[src/rtl/load_unit_pkg.sv]
// Shared encodings for the load unit: access sizes,
// FSM states and the wait-counter width.
package load_unit_pkg;

   localparam logic [1:0] SIZE_BYTE = 2'b00;
   localparam logic [1:0] SIZE_HALF = 2'b01;
   localparam logic [1:0] SIZE_WORD = 2'b10;

   localparam int CNT_W = 8;

   typedef enum logic [1:0] {
      IDLE,
      ISSUE,
      WAIT,
      RESP
   } state_t;

   // True when the access cannot be served by one aligned read.
   function automatic logic misaligned(
      input logic [1:0] size,
      input logic [1:0] lo
   );
      case (size)
         SIZE_BYTE: misaligned = 1'b0;
         SIZE_HALF: misaligned = lo[0];
         SIZE_WORD: misaligned = (lo != 2'b00);
         default:   misaligned = 1'b1;
      endcase
   endfunction

endpackage

[src/rtl/load_align_extend.sv]
// Picks the addressed byte/half out of a little-endian
// word and sign- or zero-extends it to 32 bits.
module load_align_extend
   import load_unit_pkg::*;
(
   input  logic [31:0] word,
   input  logic [1:0]  addr_lo,
   input  logic [1:0]  size,
   input  logic        is_signed,
   output logic [31:0] result
);

   logic [7:0]  byte_v;
   logic [15:0] half_v;

   assign byte_v = word[{addr_lo, 3'b000} +: 8];
   assign half_v = addr_lo[1] ? word[31:16] : word[15:0];

   // Extend the selected lane according to size and sign.
   always_comb begin
      result = word;
      case (size)
         SIZE_BYTE:
            result = {{24{is_signed & byte_v[7]}}, byte_v};
         SIZE_HALF:
            result = {{16{is_signed & half_v[15]}}, half_v};
         default:
            result = word;
      endcase
   end

endmodule

[src/rtl/load_unit.sv]
// Single-outstanding load unit: issues one aligned read,
// extracts the lane and returns a one-cycle response.
module load_unit
   import load_unit_pkg::*;
#(
   parameter int ADDR_WIDTH     = 32,
   parameter int DATA_WIDTH     = 32,
   parameter int TIMEOUT_CYCLES = 255
) (
   input  logic                  clock,
   input  logic                  reset,
   input  logic                  req_valid,
   output logic                  req_ready,
   input  logic [ADDR_WIDTH-1:0] req_addr,
   input  logic [1:0]            req_size,
   input  logic                  req_signed,
   input  logic [4:0]            req_dest,
   output logic                  mem_rd_en,
   output logic [ADDR_WIDTH-1:0] mem_addr,
   input  logic                  mem_rd_valid,
   input  logic [DATA_WIDTH-1:0] mem_rd_data,
   output logic                  rsp_valid,
   output logic [DATA_WIDTH-1:0] rsp_data,
   output logic [4:0]            rsp_dest,
   output logic                  rsp_error,
   output logic                  busy
);

   localparam logic [CNT_W-1:0] CNT_LAST =
      CNT_W'(TIMEOUT_CYCLES - 1);

   state_t                state_q;
   state_t                state_d;
   logic [CNT_W-1:0]      cnt_q;
   logic [1:0]            lo_q;
   logic [1:0]            size_q;
   logic                  sign_q;
   logic [4:0]            dest_q;
   logic [DATA_WIDTH-1:0] ext_data;
   logic                  bad;
   logic                  timeout;

   assign bad     = misaligned(req_size, req_addr[1:0]);
   assign timeout = (cnt_q == CNT_LAST);

   load_align_extend u_ext (
      .word      (mem_rd_data),
      .addr_lo   (lo_q),
      .size      (size_q),
      .is_signed (sign_q),
      .result    (ext_data)
   );

   // State register.
   always_ff @(posedge clock or negedge reset) begin
      if (!reset) state_q <= IDLE;
      else        state_q <= state_d;
   end

   // Next-state logic and per-state strobes.
   always_comb begin
      state_d   = state_q;
      req_ready = 1'b0;
      mem_rd_en = 1'b0;
      rsp_valid = 1'b0;
      busy      = 1'b1;
      case (state_q)
         IDLE: begin
            req_ready = 1'b1;
            busy      = 1'b0;
            if (req_valid) state_d = bad ? RESP : ISSUE;
         end
         ISSUE: begin
            mem_rd_en = 1'b1;
            state_d   = WAIT;
         end
         WAIT: begin
            if (mem_rd_valid || timeout) state_d = RESP;
         end
         RESP: begin
            rsp_valid = 1'b1;
            state_d   = IDLE;
         end
         default: state_d = IDLE;
      endcase
   end

   // Wait-cycle counter, cleared on issue.
   always_ff @(posedge clock or negedge reset) begin
      if (!reset) begin
         cnt_q <= '0;
      end else if (state_q == ISSUE) begin
         cnt_q <= '0;
      end else if (state_q == WAIT && !mem_rd_valid
                   && !timeout) begin
         cnt_q <= cnt_q + 1'b1;
      end
   end

   // Request latch, memory address and response registers.
   always_ff @(posedge clock or negedge reset) begin
      if (!reset) begin
         lo_q      <= '0;
         size_q    <= '0;
         sign_q    <= 1'b0;
         dest_q    <= '0;
         mem_addr  <= '0;
         rsp_data  <= '0;
         rsp_dest  <= '0;
         rsp_error <= 1'b0;
      end else begin
         if (state_q == IDLE && req_valid) begin
            lo_q   <= req_addr[1:0];
            size_q <= req_size;
            sign_q <= req_signed;
            dest_q <= req_dest;
            if (bad) begin
               rsp_data  <= '0;
               rsp_dest  <= req_dest;
               rsp_error <= 1'b1;
            end else begin
               mem_addr <= {req_addr[ADDR_WIDTH-1:2], 2'b00};
            end
         end
         if (state_q == WAIT) begin
            if (mem_rd_valid) begin
               rsp_data  <= ext_data;
               rsp_dest  <= dest_q;
               rsp_error <= 1'b0;
            end else if (timeout) begin
               rsp_data  <= '0;
               rsp_dest  <= dest_q;
               rsp_error <= 1'b1;
            end
         end
      end
   end

endmodule
[config.mk]
export PLATFORM = ihp-sg13g2
export DESIGN_NAME = load_unit
export DESIGN_NICKNAME = d
export VERILOG_FILES = /design/src/rtl/load_unit_pkg.sv /design/src/rtl/load_align_extend.sv /design/src/rtl/load_unit.sv
export SDC_FILE = /design/constraint.sdc
export NUM_CORES = 1
export LEC_CHECK = 0
export BUFFER_PORTS_ARGS = -buffer_cell sg13g2_buf_2
export CELL_PAD_IN_SITES_DETAIL_PLACEMENT = 2
export CELL_PAD_IN_SITES_GLOBAL_PLACEMENT = 2
export CORE_ASPECT_RATIO = 0.6
export CORE_MARGIN = 20
export CORE_UTILIZATION = 35
export DETAILED_ROUTE_END_ITERATION = 10
export PLACE_DENSITY = 0.87
export SLEW_MARGIN = 20
export SYNTH_ARGS = -nofsm -noshare
export SYNTH_HDL_FRONTEND = slang
export SYNTH_SLANG_ARGS = --single-unit
[constraint.sdc]
create_clock -name clock -period 1.4 [get_ports clock]
set_input_delay 0.35 -clock clock [delete_from_list [all_inputs] [get_ports clock]]
set_output_delay 0.35 -clock clock [all_outputs]
set_load 0.03 [all_outputs]
==> results of run 1 <==
[cell families (layout without fill, tap and decap cells)]
logic type / Yosys count / in the layout / share of synthesized area (%)
AO/OA/AOI/OAI: 122 / 122 / 16.8
flip-flops: 88 / 88 / 55.4
AND/OR/NAND/NOR: 86 / 86 / 9.97
multiplexers: 53 / 53 / 12.3
buffers and inverters: 32 / 233 / 4.87
XOR/XNOR: 3 / 3 / 0.559
other: 1 / 2 / 0.0932
[layout by cell type, fill, tap and decap left out, drive strengths merged, types with 11 or more instances in the layout]
cell type,instances
buf,220
dfrbpq,88
mux2,53
a21o,50
a21oi,39
nand2,23
o21ai,22
nor2b,17
inv,13
a22oi,11
[critical path, delay by kind of cell (launching register included)]
kind,cells,cell delay (ns)
simple gates,3,0.48
compound gates,2,0.25
flops,1,0.23
buf+inv,2,0.22
[what timing repair did]
action / 4_1_cts / 5_1_grt
setup buffers: 0 / 1
gates resized for setup: 0 / 2
setup endpoints to repair: 0 / 11
hold buffers: 0 / 0
[cell type report]
class                           instances  area [um2]
Timing Repair Buffer                  203        1830
Clock buffer                           17         749
Inverter                                5        29.0
Fill cell                            1286       11000
Multi-Input combinational cell        264        3100
Tie cell                                2        14.5
Sequential cell                        88        4310
Clock inverter                          8        43.5
[power breakdown]
part	internal, W	switching [W]
combinational	0.00163	0.00227
sequential	0.00489	0.000478
clock	0.00173	0.000824
total	0.00825	0.00357
[flip-flops by register name (all words and copies together), names as in the netlist]
register,cells
mem_addr,30
size_q,2
dest_q,5
rsp_data,32
sign_q,1
cnt_q,8
state_q,2
lo_q,2
rsp_dest,5
rsp_error,1
[synth_stat cells, types with 3 or more instances]
cell type,count
a21o_1,50
a21oi_1,39
a22oi_1,11
and2_1,4
buf_1,16
buf_16,3
buf_2,5
dfrbpq_1,88
inv_1,4
mux2_1,53
nand2_1,21
nand2b_1,6
nand3_1,4
nand3b_1,9
nor2_1,9
nor2b_1,17
nor3_1,8
o21ai_1,22
[through the flow]
stage / std cells / hold slack (ns) / area (um2)
finish: 587 / 0.243 / 10100
global route: 587 / 0.218 / 10100
CTS: 586 / 0.223 / 10100
detailed placement: 561 / 0.303 / 9270
global placement: 561 / 0.300 / 9270
floorplan: 386 / 0.294 / 7790
[routing by layer]
layer   vias to the layer above  track usage (%)  routed length [um]
Metal2                     1729             17.8               10600
Metal4                        2                0                 174
Metal5                        -                0                  20
Metal3                       45             14.4               11000
Metal1                     1834                -                   -
[worst max path at each step]
stage / to / slack [ns] / depth (start not counted) / startpoint
global placement: cnt_q[7] / 0.11 / 6 / mem_rd_valid
CTS: cnt_q[7] / 0.03 / 5 / cnt_q[3]
global route: rsp_data[0] / -0.0006 / 7 / cnt_q[2]
detailed placement: cnt_q[7] / -0.03 / 6 / mem_rd_valid
floorplan: rsp_data[21] / 0.11 / 10 / state_q[1]
finish: rsp_data[29] / 0.10 / 7 / cnt_q[2]
==> flow_metrics.env, run 1 <==
export IMPL_grt_pass1_wl_mm=32.0
export IMPL_crit_chain="nand4_1 > nor3_2 > o21ai_1 > and2_1 > buf_4 > buf_2 > a21o_1"
export IMPL_period_share_pct=92.6
export IMPL_clkTransAtPathRegs_ns=0.03
export IMPL_taps=0
export IMPL_slowest_stage="dfrbpq_1"
export IMPL_leakage_nw=750
export IMPL_tns_ns=0
export IMPL_antenna_found_initial=0
export IMPL_r2r_end="rsp_data[29]"
export IMPL_first_pass_iters=4
export IMPL_via_per_inst=6.15
export IMPL_cts_tree="built"
export IMPL_grt_pass1_vias=4155
export IMPL_crit_required_ns=1.58
export IMPL_cts_buffers=17
export IMPL_final_hold_violation_count=0
export IMPL_cts_sinks=88
export IMPL_slew_violations=0
export IMPL_synth_cells=385
export IMPL_start_util_pct=37.0
export IMPL_drt_initial_drc_count=157
export IMPL_path_class="reg -> reg"
export IMPL_die_height_um=156
export IMPL_synthDistinctLibCells=30
export IMPL_fmax_mhz=771
export IMPL_gr_total_overflow=0
export IMPL_yosys_area_top_type="dfrbpq_1"
export IMPL_drtAntennaViolNets=0
export IMPL_wl_per_cell_um=37.1
export IMPL_num_io_pins=150
export IMPL_critPathMaxStageDelay_ns=0.23
export IMPL_diodes=0
export IMPL_grt_max_degree=17
export IMPL_root_buffer="buf_8"
export IMPL_dieArea_um2=36200
export IMPL_dp_hpwl_mm=17.7
export IMPL_nets=657
export IMPL_area_growth_syn_to_layout_pct=29.5
export IMPL_relSlewSlack_pct=86.7
export IMPL_worst_r2r_setup_slack_ns=0.10
export IMPL_reg2reg_depth=7
export IMPL_yosys_warnings=1
export IMPL_synth_top_flop_cell="dfrbpq_1"
export IMPL_grt_use_total_pct=7.96
export IMPL_routabilityCongestion=0.612
export IMPL_syn_area_um2=7790
export IMPL_die_x_um=233
export IMPL_hold_class="in -> reg"
export IMPL_p_total_w=0.0118
export IMPL_route_detailed_drc=0
export IMPL_synth_seq_area_share_pct=55.4
export IMPL_status="finished, violations left"
export IMPL_hp_start="req_addr[28]"
export IMPL_synth_area_top_cells="dfrbpq_1, mux2_1, a21o_1, a21oi_1, o21ai_1"
export IMPL_worstMarginPinSlew_ns=0.333
export IMPL_num_vias=3610
export IMPL_layout_min_cycle_time_ns=1.30
export IMPL_setup_viol=0
export IMPL_synth_top_cell_area_share_pct=55.4
export IMPL_synth_seq_cells=88
export IMPL_preCtsSetupSlack_ns=-0.0292
export IMPL_worstSkewPairLatency_ns=0.30
export IMPL_min_to="mem_addr[28]"
export IMPL_setup_slack_ns=0.103
export IMPL_coreArea_um2=21000
export IMPL_hold_depth=2
export IMPL_vdd_ir_drop_max_uv=14500
export IMPL_setup_worst_path_end_class="flop"
export IMPL_cp_arrival_ns=1.48
export IMPL_violations="fanout limit"
export IMPL_r2r_start="cnt_q[2]"
export IMPL_p_per_area_nw_per_um2=1170
export IMPL_drv_fanout=1
export IMPL_crit_path_start_kind="flop"
export IMPL_clock_path_buffers=2
export IMPL_cap_violations=0
export IMPL_utilization_pct=47.9
export IMPL_finalWirelength_mm=21.8
export IMPL_htree_levels=4
export IMPL_numPortBuffers=147
export IMPL_skew_ns=0.0104
export IMPL_drive_above_1_share_pct=31.9
export IMPL_avgSynthCellArea_um2=20.2
export IMPL_rows=29
export IMPL_crit_fanout=8
(Power assumes the default switching activity.)
==> run 2: changes to the inputs <==
CORE_UTILIZATION = 34   (was 35)
PLACE_DENSITY = 0.86   (was 0.87)
SYNTH_HIERARCHICAL = 1   (was unset)
==> run 2 against run 1 <==
Effect of this change: the run still ends with fanout limit unresolved; register-to-register slack worse by 0.03 ns; global-route usage about the same; combinational power is 8.5% higher; flip-flop and latch count unchanged; critical path type unchanged; highest routed layer is now Metal4.
==> flow_metrics.env, run 2 <==
export IMPL_root_buffer="buf_8"
export IMPL_final_common_cell="buf_2"
export IMPL_die_height_um=159
export IMPL_status="finished, violations left"
export IMPL_worstSkewPairLatency_ns=0.29
export IMPL_utilization_pct=46.2
export IMPL_cp_arrival_ns=1.49
export IMPL_syn_area_um2=8040
export IMPL_fmax_mhz=755
export IMPL_cts_buffers=17
export IMPL_first_pass_iters=4
export IMPL_grt_pass1_vias=4398
export IMPL_clock_power_share_pct=21.0
export IMPL_violations="fanout limit"
export IMPL_wl_per_cell_um=35.9
export IMPL_layout_min_cycle_time_ns=1.32
export IMPL_period_share_pct=94.6
export IMPL_setup_viol=0
export IMPL_r2r_start="lo_q[1]"
export IMPL_hold_class="in -> reg"
export IMPL_crit_path_start_kind="flop"
export IMPL_rows=30
export IMPL_final_hold_violation_count=0
export IMPL_yosys_area_top_type="dfrbpq_1"
export IMPL_dieArea_um2=37900
export IMPL_worstMarginPinSlew_ns=0.364
export IMPL_skew_ns=0.00505
export IMPL_drtAntennaViolNets=0
export IMPL_drv_fanout=1
export IMPL_synth_top_cell_area_share_pct=53.7
export IMPL_routabilityCongestion=0.583
export IMPL_placed_area_um2=9580
export IMPL_num_io_pins=150
export IMPL_clock_path_buffers=2
export IMPL_p_total_w=0.0122
export IMPL_postCtsHoldBufs=0
export IMPL_layout_common_cells="buf_2, nand2_1, dfrbpq_1"
export IMPL_switching_power_w=0.00383
export IMPL_taps=0
export IMPL_crit_fanout=8
export IMPL_num_vias=3862
export IMPL_relSlewSlack_pct=85.5
export IMPL_grt_use_total_pct=8.00
export IMPL_synth_top_flop_cell="dfrbpq_1"
export IMPL_grt_max_degree=17
export IMPL_reg_largest_list="rsp_data x32, mem_addr x30, cnt_q x8"
export IMPL_power_share_combinational_pct=34.8
export IMPL_synth_seq_area_share_pct=53.7
export IMPL_yosys_warnings=4
export IMPL_synth_area_top_cells="dfrbpq_1, mux2_1, nand2_1, o21ai_1, nor2_1"
export IMPL_largest_register="rsp_data"
export IMPL_slew_violations=0
export IMPL_synthTopCellsByCount="nand2_1, dfrbpq_1, o21ai_1, mux2_1, nor2_1"
export IMPL_finalWirelength_mm=23.2
export IMPL_avgSynthCellArea_um2=18.5
export IMPL_cap_violations=0
export IMPL_setup_worst_path_end_class="flop"
export IMPL_via_per_inst=5.99
export IMPL_grt_setup_unrepaired="false"
export IMPL_numPortBuffers=147
export IMPL_grt_pass1_wl_mm=34.0
export IMPL_die_x_um=238
export IMPL_fin_area_um2=10400
export IMPL_nets=715
export IMPL_cts_sinks=88
export IMPL_area_growth_syn_to_layout_pct=29.2
export IMPL_dp_hpwl_mm=18.8
export IMPL_vdd_ir_drop_max_uv=11800
export IMPL_diodes=0
export IMPL_synth_cells=435
export IMPL_largest_reg_flops=32
export IMPL_htree_levels=4
export IMPL_coreArea_um2=22500
export IMPL_path_class="reg -> reg"
export IMPL_antenna_found_initial=0
export IMPL_leakage_nw=816
export IMPL_intPower_w=0.00833
export IMPL_yosysMostFrequentCell="nand2_1"
export IMPL_drive_above_1_share_pct=30.1
export IMPL_drt_initial_drc_count=184
export IMPL_crit_required_ns=1.57
export IMPL_p_per_area_nw_per_um2=1170
export IMPL_fillers=1446
export IMPL_multi_input_area_um2=3260
export IMPL_swShare_pct=31.5
export IMPL_crit_path_start="lo_q[1]"
export IMPL_pwr_share_seq_pct=44.2
export IMPL_route_detailed_drc=0
export IMPL_clkTransAtPathRegs_ns=0.03
export IMPL_synthDistinctLibCells=30
export IMPL_seqCellArea_um2=4310
export IMPL_gr_total_overflow=0
export IMPL_start_util_pct=35.7
export IMPL_cts_tree="built"
export IMPL_synth_seq_cells=88
export IMPL_hp_start="req_addr[9]"
run 2: cell count changes in the layout (fill, tap and decap cells not counted), sizes merged, moves of 3 or more:
| cell | before | now |
|---|---|---|
| nand2 | 23 | 89 |
| a21o | 50 | 15 |
| o21ai | 22 | 52 |
| a21oi | 39 | 11 |
| nor2 | 9 | 30 |
| nand3b | 9 | 0 |
| buf | 220 | 228 |
| a22oi | 11 | 15 |
| nor3 | 9 | 5 |
| inv | 13 | 16 |
| nand2b | 6 | 3 |
| or4 | 0 | 3 |
run 2: cell type report:
type | instances | share of cell area, %
Multi-Input combinational cell | 311 | 31.3
Clock inverter | 8 | 0.419
Clock buffer | 17 | 7.22
Sequential cell | 88 | 41.5
Inverter | 8 | 0.419
Timing Repair Buffer | 211 | 18.9
Tie cell | 2 | 0.140
run 2: critical path, stage by stage, from the launching register on:
cell and delay (ns):
dfrbpq_1 0.27, nor2b_1 0.20, buf_1 0.24, buf_1 0.14, a21o_1 0.11, a22oi_1 0.07, nand2_1 0.07, nand2_1 0.06
o21ai_1 0.04
run 2: what timing repair did:
| item | CTS | global route |
|---|---|---|
| pin swaps | 0 | 0 |
| resized for setup | 1 | 3 |
| setup buffers | 0 | 0 |
| endpoints found under the setup margin | 8 | 11 |
run 2: kinds of logic after synthesis:
| logic type | after synthesis | share of synthesized area [%] |
|---|---|---|
| DFF | 88 | 53.7 |
| buffers and inverters | 35 | 5.80 |
| other | 1 | 0.0903 |
| and+or+nand+nor | 159 | 15.7 |
| muxes | 53 | 12.0 |
| xor gates and xnor gates | 6 | 1.08 |
| AOI/OAI and AO/OA | 93 | 11.6 |
run 2: worst paths after layout:
| check | to | cells past startpoint | slack (ns) |
|---|---|---|---|
| max in group asynchronous | mem_addr[8] | 3 | 0.68 |
| min in group asynchronous | rsp_data[25] | 1 | 0.34 |
| min | mem_addr[9] | 2 | 0.25 |
| max | rsp_data[14] | 8 | 0.08 |
| max reg2reg | rsp_data[14] | 8 | 0.08 |
| min reg2reg | rsp_data[4] | 2 | 0.30 |
run 2: through the flow:
step,TNS [ns],cells,hold slack (ns),setup slack (ns)
floorplan,0,436,0.298,0.157
global placement,0,619,0.286,0.0122
detailed placement,-1.84,620,0.290,-0.223
CTS,0,645,0.220,0.0175
global route,0,645,0.220,0.00316
finish,0,645,0.246,0.0761
run 2: per-layer routing:
metal	vias to the layer above	global-route usage [%]	routed length [um]
Metal5	-	0	0
Metal4	0	0	57
Metal2	1868	19.1	12400
Metal1	1971	-	-
Metal3	23	13.5	10700
run 2: power groups by stage:
stage | Combinational (W) | Sequential [W] | Clock (W)
after detailed placement | 0.00424 | 0.00541 | 0
after CTS | 0.00428 | 0.00540 | 0.00260
after floorplan | 0.00202 | 0.00606 | 0
final | 0.00423 | 0.00537 | 0.00256
after global routing | 0.00459 | 0.00547 | 0.00269
after global placement | 0.00407 | 0.00536 | 0
==> run 3: changes to the inputs <==
CORE_UTILIZATION = 35   (was 34)
PLACE_DENSITY = 0.87   (was 0.86)
SYNTH_HIERARCHICAL = unset   (was 1)
clock period = 1.7 ns   (was 1.4 ns; I/O delays follow)
==> run 3 against run 2 <==
Effect of this change: the flow still finishes with violations (fanout limit); flip-flop and latch count did not move; clock power fell by 18%; power fell by 21%; final area fell by 4.3%; first-iteration DRC count did not move; critical path type unchanged; largest power group unchanged; highest routed layer unchanged.
==> flow_metrics.env, run 3 (synthesis results as in run 1) <==
export IMPL_top_layer="Metal4"
export IMPL_crit_required_ns=1.88
export IMPL_gr_total_overflow=0
export IMPL_drive_above_1_share_pct=30.1
export IMPL_layout_min_cycle_time_ns=1.46
export IMPL_drtAntennaViolNets=0
export IMPL_final_hold_violation_count=0
export IMPL_via_per_inst=6.14
export IMPL_cap_violations=0
export IMPL_path_class="reg -> reg"
export IMPL_rows=29
export IMPL_post_cts_repair_setup_buffers=0
export IMPL_reg_largest_list="rsp_data x32, mem_addr x30, cnt_q x8"
export IMPL_violations="fanout limit"
export IMPL_grt_use_total_pct=7.87
export IMPL_coreArea_um2=21000
export IMPL_setup_viol=0
export IMPL_period_share_pct=86.0
export IMPL_metal4_length_um=103
export IMPL_die_height_um=156
export IMPL_worstMarginPinSlew_ns=0.371
export IMPL_diodes=0
export IMPL_fmax_mhz=684
export IMPL_leakage_nw=755
export IMPL_root_buffer="buf_8"
export IMPL_setup_slack_ns=0.238
export IMPL_num_io_pins=150
export IMPL_cts_tree="built"
export IMPL_relSlewSlack_pct=85.2
export IMPL_worstSkewPairLatency_ns=0.30
export IMPL_layout_common_cells="buf_2, dfrbpq_1, mux2_1"
export IMPL_reg2reg_depth=6
export IMPL_r2r_start="state_q[0]"
export IMPL_postCtsHoldBufs=0
export IMPL_crit_path_start_kind="flop"
export IMPL_wl_metal3_mm=11.3
export IMPL_clkTransAtPathRegs_ns=0.03
export IMPL_preCtsSetupSlack_ns=0.0645
export IMPL_vdd_ir_drop_max_uv=11000
export IMPL_largest_reg_flops=32
export IMPL_slew_violations=0
export IMPL_crit_fanout=8
export IMPL_clock_path_buffers=2
export IMPL_final_common_cell="buf_2"
export IMPL_largest_register="rsp_data"
export IMPL_wl_per_cell_um=37.2
export IMPL_numPortBuffers=147
export IMPL_start_util_pct=37.0
export IMPL_p_total_w=0.00966
export IMPL_skew_ns=0.00949
export IMPL_num_vias=3553
export IMPL_hold_class="reg -> reg"
export IMPL_drt_initial_drc_count=184
export IMPL_hp_start="rsp_data[22]"
export IMPL_finalWirelength_mm=21.6
export IMPL_crit_path_start="state_q[0]"
export IMPL_taps=0
export IMPL_hold_depth=1
export IMPL_cts_resized=0
export IMPL_grt_pass1_vias=4117
export IMPL_grt_max_degree=17
export IMPL_tns_ns=0
export IMPL_area_growth_syn_to_layout_pct=27.6
export IMPL_antenna_found_initial=0
export IMPL_cts_buffers=17
export IMPL_grt_pass1_wl_mm=31.6
export IMPL_first_pass_iters=4
export IMPL_htree_levels=4
export IMPL_cp_arrival_ns=1.64
export IMPL_wl_metal2_mm=10.2
export IMPL_nets=649
export IMPL_die_x_um=233
export IMPL_dp_hpwl_mm=17.3
export IMPL_cts_sinks=88
export IMPL_dieArea_um2=36200
export IMPL_route_detailed_drc=0
export IMPL_drv_fanout=1
export IMPL_grt_setup_unrepaired="false"
export IMPL_p_per_area_nw_per_um2=972
export IMPL_setup_worst_path_end_class="flop"
export IMPL_routabilityCongestion=0.607
export IMPL_status="finished, violations left"
run 3: changes by cell type in the layout (fill, tap and decap cells not counted), moves of 9 or more:
cell and delta:
a21oi_1 +30, nand2_1 -68, o21ai_1 -30, nor2_1 -20, a21o_1 +35, nand3b_1 +9
run 3: where the power goes:
group          total, W  switching [W]  internal [W]
Sequential      0.00441       0.000384       0.00402
Clock           0.00211       0.000683       0.00142
Combinational   0.00314        0.00186       0.00128
run 3: worst paths after layout:
check	endpoint	slack, ns
setup / recovery	mem_addr[22]	0.24
hold / removal	rsp_data[22]	0.31
min in group asynchronous	rsp_data[24]	0.40
setup reg to reg	mem_addr[22]	0.24
hold reg to reg	rsp_data[22]	0.31
max in group asynchronous	rsp_dest[4]	0.83
run 3: worst max-delay path: stages (launching register included):
cell and delay (ns):
dfrbpq_1 0.24, or2_1 0.18, inv_2 0.06, nand2_2 0.14, nor2_1 0.31, buf_2 0.23, mux2_1 0.19
run 3: routing by layer:
metal	track usage [%]	vias up
Metal3	14.7	35
Metal5	0	-
Metal1	-	1812
Metal4	0	0
Metal2	17.0	1706
run 3: layout make-up:
class	instances	area, um2
Timing Repair Buffer	195	1700
Clock buffer	17	749
Multi-Input combinational cell	264	3090
Inverter	5	29.0
Clock inverter	8	43.5
Sequential cell	88	4310
Tie cell	2	14.5
Fill cell	1313	11100
run 3: through the flow:
| step | area [um2] | hold WS [ns] | std cells | util [%] |
|---|---|---|---|---|
| floorplan | 7790 | 0.294 | 386 | - |
| global route | 9940 | 0.274 | 579 | 47.2 |
| finish | 9940 | 0.306 | 579 | 47.2 |
| CTS | 9940 | 0.295 | 579 | 47.2 |
| detailed placement | 9140 | 0.302 | 554 | 43.4 |
| global placement | 9140 | 0.299 | 554 | 43.4 |
